`src/rtl/controle_irrigacao_pkg.sv`:
```
// rtl/controle_irrigacao_pkg.sv - shared state encoding and default parameters for controle_irrigacao
package controle_irrigacao_pkg;

    localparam int STATE_W = 2;

    localparam logic [1:0] ST_IDLE  = 2'd0;
    localparam logic [1:0] ST_GOTEJ = 2'd1;
    localparam logic [1:0] ST_ASPER = 2'd2;
    localparam logic [1:0] ST_FALHA = 2'd3;

    localparam int DEBOUNCE_CYCLES_DEF = 16;
    localparam int MIN_ON_CYCLES_DEF   = 1000;
    localparam int DISPLAY_CYCLES_DEF  = 500;
    localparam int CW_DEF              = 16;

endpackage

```
`src/rtl/debounce_filtro.sv`:
```
// rtl/debounce_filtro.sv - 2-flop synchronizer followed by a stability-counter debounce
module debounce_filtro
    import controle_irrigacao_pkg::*;
#(
    parameter int DEBOUNCE_CYCLES = DEBOUNCE_CYCLES_DEF,
    parameter int CW              = CW_DEF
) (
    input  logic clk_i,
    input  logic rst_ni,
    input  logic raw_i,
    output logic filt_o
);

    localparam logic [CW-1:0] LAST = CW'(DEBOUNCE_CYCLES - 1);

    logic          sync1_q;
    logic          sync2_q;
    logic          filt_q;
    logic          filt_d;
    logic [CW-1:0] cnt_q;
    logic [CW-1:0] cnt_d;

    // Count consecutive synced samples that disagree with the filtered value;
    // any agreeing sample restarts the count.
    always_comb begin
        cnt_d  = cnt_q;
        filt_d = filt_q;
        if (sync2_q == filt_q) begin
            cnt_d = '0;
        end else if (cnt_q == LAST) begin
            filt_d = sync2_q;
            cnt_d  = '0;
        end else begin
            cnt_d = cnt_q + CW'(1);
        end
    end

    // Synchronizer chain and filter state.
    always_ff @(posedge clk_i or negedge rst_ni) begin
        if (!rst_ni) begin
            sync1_q <= 1'b0;
            sync2_q <= 1'b0;
            filt_q  <= 1'b0;
            cnt_q   <= '0;
        end else begin
            sync1_q <= raw_i;
            sync2_q <= sync1_q;
            filt_q  <= filt_d;
            cnt_q   <= cnt_d;
        end
    end

    assign filt_o = filt_q;

endmodule

```
`src/rtl/controle_irrigacao.sv`:
```
// rtl/controle_irrigacao.sv - irrigation/tank controller top; CONTROLE_SEL_MANUAL_EN selects manual display page
module controle_irrigacao
    import controle_irrigacao_pkg::*;
#(
    parameter int DEBOUNCE_CYCLES = DEBOUNCE_CYCLES_DEF,
    parameter int MIN_ON_CYCLES   = MIN_ON_CYCLES_DEF,
    parameter int DISPLAY_CYCLES  = DISPLAY_CYCLES_DEF,
    parameter int CW              = CW_DEF
) (
    input  logic               Clock,
    input  logic               Reset_n,
    input  logic               UmidadeAr,
    input  logic               UmidadeSolo,
    input  logic               Temperatura,
    input  logic               High,
    input  logic               Medium,
    input  logic               Low,
`ifdef CONTROLE_SEL_MANUAL_EN
    input  logic               ChaveSeletora,
`endif
    output logic               Gotejamento,
    output logic               Aspersao,
    output logic               ValvulaEntrada,
    output logic               Erro,
    output logic               Alarme,
    output logic               DisplaySel,
    output logic [STATE_W-1:0] Estado
);

    localparam logic [CW-1:0] MIN_ON = CW'(MIN_ON_CYCLES);

    // Bit order: 0 Ar, 1 Solo, 2 Temp, 3 Low, 4 Medium, 5 High
    logic [5:0] raw;
    logic [5:0] filt;

    assign raw = {High, Medium, Low, Temperatura, UmidadeSolo, UmidadeAr};

    for (genvar g = 0; g < 6; g++) begin : g_filtro
        debounce_filtro #(
            .DEBOUNCE_CYCLES(DEBOUNCE_CYCLES),
            .CW             (CW)
        ) u_filtro (
            .clk_i (Clock),
            .rst_ni(Reset_n),
            .raw_i (raw[g]),
            .filt_o(filt[g])
        );
    end

    logic f_ar, f_solo, f_temp, f_low, f_med, f_high;
    assign f_ar   = filt[0];
    assign f_solo = filt[1];
    assign f_temp = filt[2];
    assign f_low  = filt[3];
    assign f_med  = filt[4];
    assign f_high = filt[5];

    logic erro_d, alarme_d, d_got, d_asp;
    logic erro_q, alarme_q;
    logic [STATE_W-1:0] state_q, state_d;
    logic [CW-1:0]      on_cnt_q, on_cnt_d;
    logic               got_q, asp_q;
    logic               valve_q, valve_d;

    // Level consistency and demand decode from filtered sensors.
    always_comb begin
        erro_d   = (f_high & ~f_med) | (f_med & ~f_low);
        alarme_d = ~f_low | erro_d;
        d_got    = ~f_solo & f_ar & (~f_med | f_temp);
        d_asp    = ~f_solo & (~f_ar | (f_med & ~f_temp));
    end

    // Mode FSM; alarm preempts everything including the minimum on-time.
    always_comb begin
        state_d  = state_q;
        on_cnt_d = on_cnt_q;
        if (alarme_d) begin
            state_d = ST_FALHA;
        end else begin
            case (state_q)
                ST_IDLE: begin
                    if (d_asp) begin
                        state_d  = ST_ASPER;
                        on_cnt_d = '0;
                    end else if (d_got) begin
                        state_d  = ST_GOTEJ;
                        on_cnt_d = '0;
                    end
                end
                ST_GOTEJ, ST_ASPER: begin
                    if (on_cnt_q == MIN_ON &&
                        !((state_q == ST_GOTEJ) ? d_got : d_asp)) begin
                        state_d = ST_IDLE;
                    end else if (on_cnt_q != MIN_ON) begin
                        on_cnt_d = on_cnt_q + CW'(1);
                    end
                end
                default: state_d = ST_IDLE;
            endcase
        end
    end

    // Inlet valve hysteresis; an error closes it on the same edge it is flagged.
    always_comb begin
        valve_d = valve_q;
        if (erro_d || f_high) begin
            valve_d = 1'b0;
        end else if (!f_med) begin
            valve_d = 1'b1;
        end
    end

    // State, actuators, valve and status registers share one update edge.
    always_ff @(posedge Clock or negedge Reset_n) begin
        if (!Reset_n) begin
            state_q  <= ST_IDLE;
            on_cnt_q <= '0;
            got_q    <= 1'b0;
            asp_q    <= 1'b0;
            valve_q  <= 1'b0;
            erro_q   <= 1'b0;
            alarme_q <= 1'b0;
        end else begin
            state_q  <= state_d;
            on_cnt_q <= on_cnt_d;
            got_q    <= (state_d == ST_GOTEJ);
            asp_q    <= (state_d == ST_ASPER);
            valve_q  <= valve_d;
            erro_q   <= erro_d;
            alarme_q <= alarme_d;
        end
    end

`ifdef CONTROLE_SEL_MANUAL_EN
    logic sel_sync1_q, sel_sync2_q;

    // Page follows the operator switch through a 2-flop synchronizer.
    always_ff @(posedge Clock or negedge Reset_n) begin
        if (!Reset_n) begin
            sel_sync1_q <= 1'b0;
            sel_sync2_q <= 1'b0;
        end else begin
            sel_sync1_q <= ChaveSeletora;
            sel_sync2_q <= sel_sync1_q;
        end
    end

    assign DisplaySel = sel_sync2_q;
`else
    localparam logic [CW-1:0] DISP_LAST = CW'(DISPLAY_CYCLES - 1);

    logic [CW-1:0] disp_cnt_q;
    logic          disp_q;

    // Free-running page timer; page flips each time the counter wraps.
    always_ff @(posedge Clock or negedge Reset_n) begin
        if (!Reset_n) begin
            disp_cnt_q <= '0;
            disp_q     <= 1'b0;
        end else if (disp_cnt_q == DISP_LAST) begin
            disp_cnt_q <= '0;
            disp_q     <= ~disp_q;
        end else begin
            disp_cnt_q <= disp_cnt_q + CW'(1);
        end
    end

    assign DisplaySel = disp_q;
`endif

    assign Gotejamento    = got_q;
    assign Aspersao       = asp_q;
    assign ValvulaEntrada = valve_q;
    assign Erro           = erro_q;
    assign Alarme         = alarme_q;
    assign Estado         = state_q;

endmodule

```
`config.mk`:
```
export PLATFORM = ihp-sg13g2
export DESIGN_NAME = controle_irrigacao
export DESIGN_NICKNAME = d
export VERILOG_FILES = /design/src/rtl/controle_irrigacao_pkg.sv /design/src/rtl/debounce_filtro.sv /design/src/rtl/controle_irrigacao.sv
export SDC_FILE = /design/constraint.sdc
export NUM_CORES = 1
export LEC_CHECK = 0
export BUFFER_PORTS_ARGS = -buffer_cell sg13g2_buf_2
export CAP_MARGIN = 20
export CORE_MARGIN = 20
export CORE_UTILIZATION = 65
export DETAILED_ROUTE_END_ITERATION = 7
export PLACE_DENSITY = 0.84
export SYNTH_ARGS = -nofsm -noshare
export SYNTH_HDL_FRONTEND = slang
export SYNTH_SLANG_ARGS = --single-unit
export TNS_END_PERCENT = 20
```
`constraint.sdc`:
```
create_clock -name Clock -period 3.4 [get_ports Clock]
set_input_delay 0.68 -clock Clock [delete_from_list [all_inputs] [get_ports Clock]]
set_output_delay 0.68 -clock Clock [all_outputs]
set_load 0.01 [all_outputs]
```
# Yosys cells after proc, flatten, opt, wreduce, memory -nomap -nowiden
# Index checks and enable logic that the tools add are counted.
classes:
  add_sub_neg: 8
  eq_ne: 23
  n_mux: 26
  n_bitwise: 23
  reduce_logical: 13
op_table:
  columns: ["cell", "count"]
  rows:
  - ["$mux W16", 17]
  - ["$add A16 B1 Y16 const B", 8]
  - ["$eq A16 B4 Y1 const B", 6]
  - ["$pmux W16 S2", 1]
  - ["$eq A16 B10 Y1 const B", 1]
  - ["$eq A16 B9 Y1 const B", 1]
  - ["$ne A16 B10 Y1 const B", 1]
  - ["$not A1 Y1", 13]
  - ["$reduce_and A2 Y1", 6]
  - ["$mux W2", 4]
  - ["$and A1 B1 Y1", 6]
  - ["$eq A1 B1 Y1", 6]
  - ["$ne A2 B2 Y1 const B", 3]
  - ["$reduce_and A5 Y1", 1]
  - ["$eq A2 B1 Y1 const B", 2]
  - ["$eq A2 B2 Y1 const B", 2]
  - ["$or A1 B1 Y1", 4]
  - ["$pmux W2 S2", 1]
  - ["$mux W1", 3]
  - ["$ne A3 B3 Y1 const B", 1]
  - ["$logic_not A2 Y1", 1]
  - ["$reduce_bool A2 Y1", 1]
  - ["$reduce_or A2 Y1", 1]
  - ["$logic_and A1 B1 Y1", 1]
  - ["2 further kinds", 2]
totals:
  reg_bits: 154
  in_bits: 8
  out_inout_bits: 8
  word_cells: 126

# Longest topological paths before layout
# Gate-level depths: netlist (run 1).
depth:
  ltp_word: 11
  depth_mapped: 8

# By module
# Synthesis (run 1) repeated with hierarchy kept, for this count alone.
hier_totals:
  cells_unflattened: 797
  hier_area_um2: 14582.3
by_module_without_submodules:
  columns: ["mod", "instances", "cells_per_inst", "area_each_um2", "seq_area_each_um2"]
  rows:
  - ["debounce_filtro", 6, 97, 1794.4, 930.8]
  - ["controle_irrigacao", 1, 215, 3815.6, 1959.6]

# Worst setup path after synthesis (run 1)
# No wires, ideal clock.
synth_path:
  path_type: "reg-to-reg"
  startpoint: "register disp_cnt_q[2]"
  endpoint: "register disp_cnt_q[15]"
  setup_ns: 0.122
  arrival_time_ns: 1.101
  setup_slack_ns: 2.176
  stages_incl_launch_ff: 7
  period_less_slack_ns: 1.224
  path_cell_list: "dfrbpq_1 > nand4_1 > nor3_2 > and4_1 > buf_8 > nand4_1 > xnor2_1"
synth_via:
  elab_chain_len: 2
synth_rtl:
  columns: ["item", "line", "source"]
  rows:
  - ["start: declaration", "controle_irrigacao.sv:152", "logic [CW-1:0] disp_cnt_q;"]
  - ["start signal: assignment", "controle_irrigacao.sv:164", "disp_cnt_q <= disp_cnt_q + CW'(1);"]
  - ["$add A16 B1 Y16 / $eq A16 B9 Y1 (equally long branches)", "controle_irrigacao.sv:164, controle_irrigacao.sv:160", null]
  - ["$mux W16 (*)", "controle_irrigacao.sv:160", "end else if (disp_cnt_q == DISP_LAST) begin"]
# Every way passes the cells marked *; elsewhere a longest branch is shown, timed or not.
# A chain may end at the register's enable or synchronous reset.

==> results of run 1 <==
[power breakdown]
| part | internal, mW | switching [mW] |
|---|---|---|
| Clock | 1.40 | 0.598 |
| Combinational | 0.0188 | 0.0419 |
| Sequential | 2.46 | 0.0150 |
| Total | 3.88 | 0.655 |
[worst min-delay path by stage]
stage | start | end | slack [ns]
2_1_floorplan | g_filtro[0].u_filtro.sync1_q$_DFF_PN0_ | g_filtro[0].u_filtro.sync2_q$_DFF_PN0_ | 0.18
3_3_place_gp | g_filtro[0].u_filtro.sync1_q$_DFF_PN0_ | g_filtro[0].u_filtro.sync2_q$_DFF_PN0_ | 0.19
3_5_place_dp | g_filtro[5].u_filtro.sync1_q$_DFF_PN0_ | g_filtro[5].u_filtro.sync2_q$_DFF_PN0_ | 0.18
4_1_cts | g_filtro[5].u_filtro.sync1_q$_DFF_PN0_ | g_filtro[5].u_filtro.sync2_q$_DFF_PN0_ | 0.19
5_1_grt | g_filtro[5].u_filtro.sync1_q$_DFF_PN0_ | g_filtro[5].u_filtro.sync2_q$_DFF_PN0_ | 0.20
6_report | g_filtro[5].u_filtro.sync1_q$_DFF_PN0_ | g_filtro[5].u_filtro.sync2_q$_DFF_PN0_ | 0.19
[routing by layer]
| metal | vias to the layer above | wire length (µm) | track usage |
|---|---|---|---|
| Metal5 | - | 0 | 0 |
| Metal1 | 2570 | - | - |
| Metal3 | 114 | 7290 | 0.109 |
| Metal2 | 2300 | 11000 | 0.228 |
| Metal4 | 0 | 520 | 0.000137 |
[cell families after synthesis]
group,after synthesis,synth area share
AOI/OAI and AO/OA,16,0.0117
xor gates and xnor gates,123,0.139
and+or+nand+nor,320,0.220
muxes,7,0.00990
buffers and inverters,57,0.0310
DFF,154,0.588
[state kept, by name, summed over array words and instances (netlist names)]
name and cells:
Gotejamento 1, g_filtro.u_filtro.sync2_q 6, g_filtro.u_filtro.cnt_q 96, Alarme 1, Estado 2, Aspersao 1
on_cnt_q 16, ValvulaEntrada 1, g_filtro.u_filtro.filt_o 6, Erro 1, disp_cnt_q 16, DisplaySel 1
g_filtro.u_filtro.sync1_q 6
[cell usage in the layout, fill, tap and decap left out]
cell type / n
dfrbpq_1: 154
nor2_1: 123
xor2_1: 73
xnor2_1: 50
buf_1: 44
nand3_1: 40
nand4_1: 38
nand2_1: 38
buf_8: 33
inv_1: 31
nor4_1: 29
nor3_1: 19
buf_16: 16
buf_2: 15
and4_1: 11
and2_1: 8
o21ai_1: 8
mux2_1: 7
nand2b_1: 6
a21oi_1: 6
nor3_2: 3
and3_1: 2
nor2b_1: 2
or4_1: 1
a22oi_1: 1
a21o_1: 1
[through the flow]
stage / util / area [µm²] / hold slack (ns)
floorplan: - / 12800 / 0.184
global placement: 0.683 / 13000 / 0.186
detailed placement: 0.683 / 13000 / 0.184
CTS: 0.764 / 14600 / 0.192
global route: 0.764 / 14600 / 0.198
finish: 0.764 / 14600 / 0.190
[layout make-up]
| type | instances | area [µm²] | area share |
|---|---|---|---|
| multi-input combinational | 466 | 4890 | 0.336 |
| sequential | 154 | 7540 | 0.518 |
| timing repair buffer | 59 | 455 | 0.0313 |
| inverter | 25 | 136 | 0.00934 |
| clock inverter | 6 | 32.7 | 0.00224 |
| clock buffer | 49 | 1500 | 0.103 |
[critical path: stages]
cell   delay (ns)
buf_2        0.09
buf_1        0.22
buf_1        0.25
buf_1        0.20
buf_1        0.26
==> summary.md, run 1 <==
| Metric | Value |
|---|---|
| Outcome | `complete, but fails checks` |
| Failing checks | `fanout limit` |
| Synth Register Bits | `154` |
| Register-to-Register Path Depth | `5` |
| Core Region | `19100 µm²` |
| DRC violations left | `0` |
| Min-delay worst type | `flop to flop` |
| CTS Sinks | `154` |
| Worst R2R Setup Slack | `1.99 ns` |
| Worst Setup SP | `Reset_n` |
| Seq/Total Area, Yosys | `0.588` |
| Row cnt | `36` |
| Yosys warning count | `1` |
| Die Area | `32600 µm²` |
| Post-route insts no fill | `759` |
| Max VDD drop | `0.00409 V` |
| Pin count of the biggest net entering global routing | `17` |
| Worst Slack Setup Final | `1.87 ns` |
| Max Slew Vio Count | `0` |
| Pre-CTS setup slack | `1.51 ns` |
| Fin. Hold Viols | `0` |
| Clk buf depth | `3` |
| Critical Path RT | `3.57 ns` |
| Cts bufs inserted | `49` |
| Initial Util | `0.673` |
| Crit path launch type | `primary input` |
| Drt initial violations | `300` |
| I/O pin cnt | `16` |
| Period utilisation layout | `0.449` |
| Worst flop-to-flop path startpoint | `g_filtro[2].u_filtro.cnt_q[0]$_DFF_PN0_` |
| Syn Inst Count | `677` |
| # diodes | `0` |
| First-pass GRT wire length | `31600 µm` |
| RD Place Congestion | `0.488` |
| Final net count | `763` |
| RSZ-0062 raised after global routing | `no` |
| GRT Overall Usage | `0.0807` |
| IO buf count | `15` |
| Distinct cells, synth | `25` |
| Synth area leaders | `dfrbpq_1 59%, xor2_1 8.3%, nor2_1 7.0%` |
| Vias in the first global route | `4969` |
| 1st-pass router iterations | `5` |
| Pins over their fanout limit | `1` |
| Vias per std cell | `6.57` |
| Root buf cell | `buf_8` |
| Cell accounting for the most synthesized area | `dfrbpq_1` |
| Max cap viols | `0` |
| Pwr Density | `312 nW/µm²` |
| Final wirelength | `18800 µm` |
| Area Growth Syn to Fin | `13.5%` |
| Wire per inst | `24.8 µm` |
| Achievable frequency | `0.655 GHz` |
| Htree depth | `5` |
| Syn_nets | `685` |
| Worst Skew | `0.00492 ns` |
| Mapped Avg Cell Area | `19.0 µm²` |
| Final ANT Viol Nets | `0` |
| HPWL after DPL | `12400 µm` |
| Worst path arrival time | `1.70 ns` |
| Post-CTS Resized | `0` |
| Worst relative slew slack | `0.839` |
| Setup Total Neg Slack | `0 ns` |
| Synth top area share | `0.588` |
| Die width | `181 µm` |
| Worst slew pin tran | `0.404 ns` |
| CTS tree | `done` |
| Initial antenna violation count | `0` |
| Grt total ovfl | `0` |
| Share of post-route cells with drive strength above 1 | `0.0883` |
| Tapcells | `0` |
| Hold Path Depth | `0` |
| Hold-fix buffer count after cts | `0` |
| Total Power | `4.54 mW` |
| Synth top cells by count | `154 x dfrbpq_1, 123 x nor2_1, 73 x xor2_1` |
| Pleak | `392 nW` |
| Reg-to-reg endpoint | `g_filtro[2].u_filtro.cnt_q[15]$_DFF_PN0_` |
| Placed Instances | `704` |
| DR vias | `4984` |
| WS Path Type | `primary input to async pin` |
| Clock-pin slew on the worst setup and hold paths | `0.03 ns` |
| Clock latency at the later pin of the worst-skew pair | `0.37 ns` |
| CP Capture Type | `async pin` |
| End of the critical path | `on_cnt_q[5]$_DFFE_PN0P_` |
| Crit path time final | `1.53 ns` |
| Setup bufs post-CTS | `0` |
| Crit path max fanout | `8` |
| Final setup fails | `0` |
| Fill cells | `707` |
| Main flop type after synthesis | `dfrbpq_1` |
| Most common cell in the synthesized netlist | `dfrbpq_1` |
| Chip height | `181 µm` |
| Synth Cell Area | `12800 µm²` |
No activity file was read; power rests on OpenSTA's default activity.
==> run 2: changes to the inputs <==
Settings changed: CORE_UTILIZATION 65 to 55, PLACE_DENSITY 0.84 to 0.75.
Clock period 3.4 ns to 1.39 ns, I/O delays scaled along.
==> summary.md, run 2 (same netlist as run 1, synthesis figures left out) <==
| Metric | Value |
|---|---|
| CP max stage cell | `and4_1 (was buf_1)` |
| Grt total ovfl | `0 (unchanged)` |
| Area Growth Syn to Fin | `14.9% (was 13.5%)` |
| Die width | `193 µm (was 181 µm)` |
| DR vias | `4859 (was 4984)` |
| CP Capture Type | `flop (was async pin)` |
| Htree depth | `5 (unchanged)` |
| HPWL after DPL | `12200 µm (was 12400 µm)` |
| IO buf count | `15 (unchanged)` |
| Reg-to-reg endpoint | `g_filtro[1].u_filtro.cnt_q[11]$_DFF_PN0_ (was g_filtro[2].u_filtro.cnt_q[15]$_DFF_PN0_)` |
| Setup Total Neg Slack | `0 ns (unchanged)` |
| 1st-pass router iterations | `4 (was 5)` |
| Critical Path RT | `1.64 ns (was 3.57 ns)` |
| Design Area, Final | `14700 µm² (was 14600 µm²)` |
| Register-to-Register Path Depth | `5 (unchanged)` |
| Worst slew pin tran | `0.343 ns (was 0.404 ns)` |
| Final ANT Viol Nets | `0 (unchanged)` |
| First-pass GRT wire length | `29800 µm (was 31600 µm)` |
| Setup bufs post-CTS | `0 (unchanged)` |
| Max cap viols | `0 (unchanged)` |
| Most frequent cells in the layout | `154 x dfrbpq_1, 123 x nor2_1, 73 x xor2_1, 50 x xnor2_1, 47 x buf_1 (was 154 x dfrbpq_1, 123 x nor2_1, 73 x xor2_1, 50 x xnor2_1, 44 x buf_1)` |
| Pleak | `583 nW (was 392 nW)` |
| Wire per inst | `22.6 µm (was 24.8 µm)` |
| RD Place Congestion | `0.464 (was 0.488)` |
| Row cnt | `39 (was 36)` |
| Worst Skew | `0.0146 ns (was 0.00492 ns)` |
| WP buf/inv | `0 (was 5)` |
| Max VDD drop | `0.0102 V (was 0.00409 V)` |
| WS Path Type | `flop to flop (was primary input to async pin)` |
| Clock latency at the later pin of the worst-skew pair | `0.38 ns (was 0.37 ns)` |
| Worst relative slew slack | `0.863 (was 0.839)` |
| Die Area | `37100 µm² (was 32600 µm²)` |
| Vias per std cell | `6.28 (was 6.57)` |
| Post-route insts no fill | `774 (was 759)` |
| Root buf cell | `buf_8 (unchanged)` |
| DRC violations left | `0 (unchanged)` |
| Max Slew Vio Count | `0 (unchanged)` |
| Clock-pin slew on the worst setup and hold paths | `0.03 ns (about the same)` |
| CP top delay family | `simple AND/OR/NAND/NOR gates (was buffers and inverters)` |
| Outcome | `complete, but fails checks (unchanged)` |
| Crit path time final | `1.26 ns` |
| Fin util | `0.657 (was 0.764)` |
| Top Registers | `g_filtro.u_filtro.cnt_q (96), disp_cnt_q (16), on_cnt_q (16) (unchanged)` |
| Worst R2R Setup Slack | `0.13 ns (was 1.99 ns)` |
| Pins over their fanout limit | `1 (unchanged)` |
| Clk buf depth | `3 (unchanged)` |
| Chip height | `193 µm (was 181 µm)` |
| Hold_sp | `g_filtro[3].u_filtro.sync1_q$_DFF_PN0_ (was g_filtro[5].u_filtro.sync1_q$_DFF_PN0_)` |
| Achievable frequency | `0.794 GHz` |
| Fin. Hold Viols | `0 (unchanged)` |
| Max FFs per register | `96 (unchanged)` |
| Pin count of the biggest net entering global routing | `17 (unchanged)` |
| GRT Overall Usage | `0.0671 (was 0.0807)` |
| GR Util Metal2 | `0.180 (was 0.228)` |
| Metal3 usage in global routing | `0.0983 (was 0.109)` |
| CTS tree | `done (unchanged)` |
| Commonest non-fill, non-tap cell in the layout | `dfrbpq_1 (unchanged)` |
| GRT Metal4 Usage | `0 (was 0.000137)` |
| Period utilisation layout | `0.906` |
| Crit path top cell by count | `and4_1 (was buf_1)` |
| I/O pin cnt | `16 (unchanged)` |
| Min-delay worst type | `flop to flop (unchanged)` |
| Post-CTS Resized | `0 (unchanged)` |
| CP Cell Sequence | `and4_1, and4_1, nand4_1, xor2_1, nor2_1 (was buf_2, buf_1, buf_1, buf_1, buf_1)` |
| Core Region | `22400 µm² (was 19100 µm²)` |
| Initial Util | `0.572 (was 0.673)` |
| Final wirelength | `17500 µm (was 18800 µm)` |
| Worst flop-to-flop path startpoint | `g_filtro[1].u_filtro.cnt_q[0]$_DFF_PN0_ (was g_filtro[2].u_filtro.cnt_q[0]$_DFF_PN0_)` |
| Crit path max fanout | `8 (unchanged)` |
| CTS Sinks | `154 (unchanged)` |
| Cts bufs inserted | `49 (unchanged)` |
| Vias in the first global route | `4998 (was 4969)` |
| Gr busiest metal | `Metal2 (unchanged)` |
| Placed Instances | `713 (was 704)` |
| Share of post-route cells with drive strength above 1 | `0.0943 (was 0.0883)` |
| # diodes | `0 (unchanged)` |
| Pwr Density | `754 nW/µm² (was 312 nW/µm²)` |
| Crit path launch type | `flop (was primary input)` |
| Hold Path Depth | `0 (unchanged)` |
| Initial antenna violation count | `0 (unchanged)` |
| Drt initial violations | `309 (was 300)` |
| Hold path endpoint | `g_filtro[3].u_filtro.sync2_q$_DFF_PN0_ (was g_filtro[5].u_filtro.sync2_q$_DFF_PN0_)` |
| Largest register by flop count | `g_filtro.u_filtro.cnt_q (unchanged)` |
| Final setup fails | `0 (unchanged)` |
| Worst path arrival time | `1.51 ns (was 1.70 ns)` |
| Critical Path Max Stage Delay | `0.30 ns (was 0.26 ns)` |
| RSZ-0062 raised after global routing | `no (unchanged)` |
| Post-DP Area | `13100 µm² (was 13000 µm²)` |
| Tapcells | `0 (unchanged)` |
| Final net count | `778 (was 763)` |
| Failing checks | `fanout limit (unchanged)` |
==> run 2: layout make-up <==
class / count / area [µm²]
multi-input cells: 466 / 4890
clock buffers: 49 / 1500
repair buffers: 74 / 635
flip-flops and latches: 154 / 7540
clock inverters: 6 / 32.7
inverters: 25 / 136
fillers: 1020 / 7690
==> run 2: power by group <==
| part | switching, mW | total [mW] | internal (mW) |
|---|---|---|---|
| sequential | 0.0326 | 6.06 | 6.03 |
| combinational | 0.103 | 0.161 | 0.0577 |
| clock | 1.48 | 4.90 | 3.42 |
| total | 1.61 | 11.1 | 9.51 |
==> run 2: timing repair <==
action	in CTS	in global routing
setup endpoints to repair	0	0
hold buffers	6	0
endpoints found under the hold margin	6	0
==> run 2: per-stage QoR <==
stage                     power (mW)  hold WS (ns)  setup slack (ns)
after floorplan                 6.16         0.184             0.166
final                           11.1         0.184             0.131
after detailed placement        6.26         0.187             0.139
after global routing            11.4         0.162            0.0224
after global placement          6.25         0.184             0.200
after CTS                       11.2         0.178             0.136
==> run 2: how the worst max path moves through the flow <==
| stage | start | end | slack (ns) | depth (start not counted) |
|---|---|---|---|---|
| final | g_filtro[1].u_filtro.cnt_q[0]$_DFF_PN0_ | g_filtro[1].u_filtro.cnt_q[11]$_DFF_PN0_ | 0.13 | 5 |
| after global routing | g_filtro[2].u_filtro.cnt_q[0]$_DFF_PN0_ | g_filtro[2].u_filtro.cnt_q[15]$_DFF_PN0_ | 0.02 | 5 |
| after CTS | g_filtro[4].u_filtro.filt_o$_DFFE_PN0P_ | on_cnt_q[9]$_DFFE_PN0P_ | 0.14 | 5 |
| after detailed placement | g_filtro[4].u_filtro.filt_o$_DFFE_PN0P_ | on_cnt_q[9]$_DFFE_PN0P_ | 0.14 | 5 |
| after global placement | g_filtro[0].u_filtro.cnt_q[0]$_DFF_PN0_ | g_filtro[0].u_filtro.cnt_q[10]$_DFF_PN0_ | 0.20 | 6 |
| after floorplan | disp_cnt_q[2]$_DFF_PN0_ | disp_cnt_q[15]$_DFF_PN0_ | 0.17 | 6 |
==> run 2: layer usage <==
metal	up-vias	wire, µm
Metal1	2586	-
Metal2	2219	10100
Metal3	54	7140
Metal4	0	225
Metal5	-	0
==> run 2: worst reg2reg max path, stage delays in order, from the launching register on <==
cell	delay (ns)
dfrbpq_1	0.22
and4_1	0.25
and4_1	0.30
nand4_1	0.18
xor2_1	0.13
nor2_1	0.06
==> run 3: changes to the inputs <==
Settings changed: CORE_MARGIN 20 to 22.
==> summary.md, run 3 (same netlist as run 1, synthesis figures left out) <==
| Metric | Value |
|---|---|
| Outcome | `complete, but fails checks (unchanged)` |
| Failing checks | `fanout limit (unchanged)` |
| Design Area, Final | `14800 µm² (was 14700 µm²)` |
| WS Path Type | `flop to flop (unchanged)` |
| Worst slew pin tran | `0.344 ns (was 0.343 ns)` |
| Die Area | `38700 µm² (was 37100 µm²)` |
| Crit path launch type | `flop (unchanged)` |
| Max VDD drop | `0.00632 V (was 0.0102 V)` |
| Period utilisation layout | `0.927 (was 0.906)` |
| Setup bufs post-CTS | `0 (unchanged)` |
| Root buf cell | `buf_8 (unchanged)` |
| Worst R2R Setup Slack | `0.10 ns (was 0.13 ns)` |
| End of the critical path | `g_filtro[4].u_filtro.cnt_q[11]$_DFF_PN0_ (was g_filtro[1].u_filtro.cnt_q[11]$_DFF_PN0_)` |
| Worst Skew | `0.00456 ns (was 0.0146 ns)` |
| Max Slew Vio Count | `0 (unchanged)` |
| Min-delay worst type | `primary input to async pin (was flop to flop)` |
| 1st-pass router iterations | `4 (unchanged)` |
| # diodes | `0 (unchanged)` |
| Clock latency at the later pin of the worst-skew pair | `0.37 ns (was 0.38 ns)` |
| Pwr Density | `748 nW/µm² (was 754 nW/µm²)` |
| Top Registers | `g_filtro.u_filtro.cnt_q (96), disp_cnt_q (16), on_cnt_q (16) (unchanged)` |
| Pleak | `617 nW (was 583 nW)` |
| Worst path arrival time | `1.53 ns (was 1.51 ns)` |
| CTS tree | `done (unchanged)` |
| Row cnt | `40 (was 39)` |
| Post-DP Area | `13200 µm² (was 13100 µm²)` |
| RD Place Congestion | `0.490 (was 0.464)` |
| Final wirelength | `17800 µm (was 17500 µm)` |
| CP Capture Type | `flop (unchanged)` |
| Max FFs per register | `96 (unchanged)` |
| Most frequent cells in the layout | `154 x dfrbpq_1, 123 x nor2_1, 73 x xor2_1, 51 x buf_1, 50 x xnor2_1 (was 154 x dfrbpq_1, 123 x nor2_1, 73 x xor2_1, 50 x xnor2_1, 47 x buf_1)` |
| Metal4 wire len | `367 µm (was 225 µm)` |
| Htree depth | `5 (unchanged)` |
| Clk buf depth | `3 (unchanged)` |
| Achievable frequency | `0.776 GHz (was 0.794 GHz)` |
| DR vias | `4799 (was 4859)` |
| Fin. Hold Viols | `0 (unchanged)` |
| Worst Setup SP | `g_filtro[4].u_filtro.cnt_q[4]$_DFF_PN0_ (was g_filtro[1].u_filtro.cnt_q[0]$_DFF_PN0_)` |
| Core Region | `23100 µm² (was 22400 µm²)` |
| Die width | `197 µm (was 193 µm)` |
| Largest register by flop count | `g_filtro.u_filtro.cnt_q (unchanged)` |
| Max cap viols | `0 (unchanged)` |
| Pin count of the biggest net entering global routing | `17 (unchanged)` |
| Initial antenna violation count | `0 (unchanged)` |
| Final setup fails | `0 (unchanged)` |
| Vias in the first global route | `5026 (was 4998)` |
| Reg-to-reg endpoint | `g_filtro[4].u_filtro.cnt_q[11]$_DFF_PN0_ (was g_filtro[1].u_filtro.cnt_q[11]$_DFF_PN0_)` |
| Vias per std cell | `6.15 (was 6.28)` |
| Grt total ovfl | `0 (unchanged)` |
| Register-to-Register Path Depth | `5 (unchanged)` |
| WL Metal3 | `7380 µm (was 7140 µm)` |
| Share of post-route cells with drive strength above 1 | `0.0974 (was 0.0943)` |
| Critical Path Max Stage Delay | `0.30 ns (about the same)` |
| IO buf count | `15 (unchanged)` |
| First-pass GRT wire length | `30100 µm (was 29800 µm)` |
| CP Cell Sequence | `nand4_1, nor2_1, nand4_1, xor2_1, nor2_1 (was and4_1, and4_1, nand4_1, xor2_1, nor2_1)` |
| Setup Total Neg Slack | `0 ns (unchanged)` |
| HPWL after DPL | `12700 µm (was 12200 µm)` |
| Cts bufs inserted | `49 (unchanged)` |
| GRT Overall Usage | `0.0642 (was 0.0671)` |
| Pins over their fanout limit | `1 (unchanged)` |
| Metal2 wire length | `10100 µm (about the same)` |
| Crit path time final | `1.29 ns (was 1.26 ns)` |
| Wire per inst | `22.8 µm (was 22.6 µm)` |
| Clock-pin slew on the worst setup and hold paths | `0.02 ns (was 0.03 ns)` |
| Total Power | `11.1 mW (about the same)` |
| WP buf/inv | `0 (unchanged)` |
| Final ANT Viol Nets | `0 (unchanged)` |
| Critical Path RT | `1.63 ns (was 1.64 ns)` |
| DRC violations left | `0 (unchanged)` |
| CP top delay family | `simple AND/OR/NAND/NOR gates (unchanged)` |
| CTS Sinks | `154 (unchanged)` |
| Worst path depth | `5 (unchanged)` |
| Drt initial violations | `210 (was 309)` |
| Worst flop-to-flop path startpoint | `g_filtro[4].u_filtro.cnt_q[4]$_DFF_PN0_ (was g_filtro[1].u_filtro.cnt_q[0]$_DFF_PN0_)` |
| CP max stage cell | `nand4_1 (was and4_1)` |
| Commonest non-fill, non-tap cell in the layout | `dfrbpq_1 (unchanged)` |
| I/O pin cnt | `16 (unchanged)` |
| Final net count | `784 (was 778)` |
| Chip height | `197 µm (was 193 µm)` |
| Crit path max fanout | `6 (was 8)` |
| Initial Util | `0.556 (was 0.572)` |
| Area Growth Syn to Fin | `15.6% (was 14.9%)` |
| Tapcells | `0 (unchanged)` |
| Worst relative slew slack | `0.863 (about the same)` |
run 3: cell count changes in the layout (fill, tap and decap cells not counted):
cell    change
nor4_2      +1
buf_8       +2
buf_1       +4
nor4_1      -1
run 3: power breakdown:
part | switching, mW | total (mW) | internal [mW]
Sequential | 0.0324 | 6.06 | 6.03
Combinational | 0.102 | 0.165 | 0.0627
Clock | 1.44 | 4.86 | 3.42
Total | 1.58 | 11.1 | 9.51
run 3: worst min path at each step:
| stage | startpoint | to | slack [ns] | depth (start not counted) |
|---|---|---|---|---|
| floorplan | g_filtro[0].u_filtro.sync1_q$_DFF_PN0_ | g_filtro[0].u_filtro.sync2_q$_DFF_PN0_ | 0.18 | 0 |
| global placement | g_filtro[0].u_filtro.sync1_q$_DFF_PN0_ | g_filtro[0].u_filtro.sync2_q$_DFF_PN0_ | 0.18 | 0 |
| detailed placement | g_filtro[0].u_filtro.sync1_q$_DFF_PN0_ | g_filtro[0].u_filtro.sync2_q$_DFF_PN0_ | 0.18 | 0 |
| CTS | Reset_n | disp_cnt_q[12]$_DFF_PN0_ | 0.18 | 1 |
| global route | Reset_n | disp_cnt_q[12]$_DFF_PN0_ | 0.17 | 1 |
| finish | Reset_n | disp_cnt_q[12]$_DFF_PN0_ | 0.18 | 1 |
run 3: repair_timing:
item	in CTS	in global routing
hold buffers	6	0
endpoints found under the setup margin	0	1
gates resized for setup	0	1
hold endpoints to repair	6	0
run 3: per-layer routing:
| layer | part of all wire | vias up | track usage |
|---|---|---|---|
| Metal4 | 0.021 | 0 | 0.000576 |
| Metal5 | 0 | - | 0 |
| Metal2 | 0.56 | 2134 | 0.167 |
| Metal1 | - | 2607 | - |
| Metal3 | 0.41 | 58 | 0.0975 |
run 3: cell type report:
cell class | instances | area, µm²
fill | 1073 | 8250
inverter | 25 | 136
clock inverter | 6 | 32.7
multi-input combinational | 466 | 4900
timing repair buffer | 80 | 711
clock buffer | 49 | 1500
sequential | 154 | 7540
run 3: stage by stage:
stage / std cells / util / setup slack, ns / hold WS (ns)
2_1_floorplan: 677 / - / 0.166 / 0.184
3_3_place_gp: 719 / 0.571 / 0.202 / 0.185
3_5_place_dp: 719 / 0.571 / 0.130 / 0.184
4_1_cts: 780 / 0.642 / 0.0795 / 0.176
5_1_grt: 780 / 0.643 / -0.000471 / 0.170
6_report: 780 / 0.643 / 0.102 / 0.182
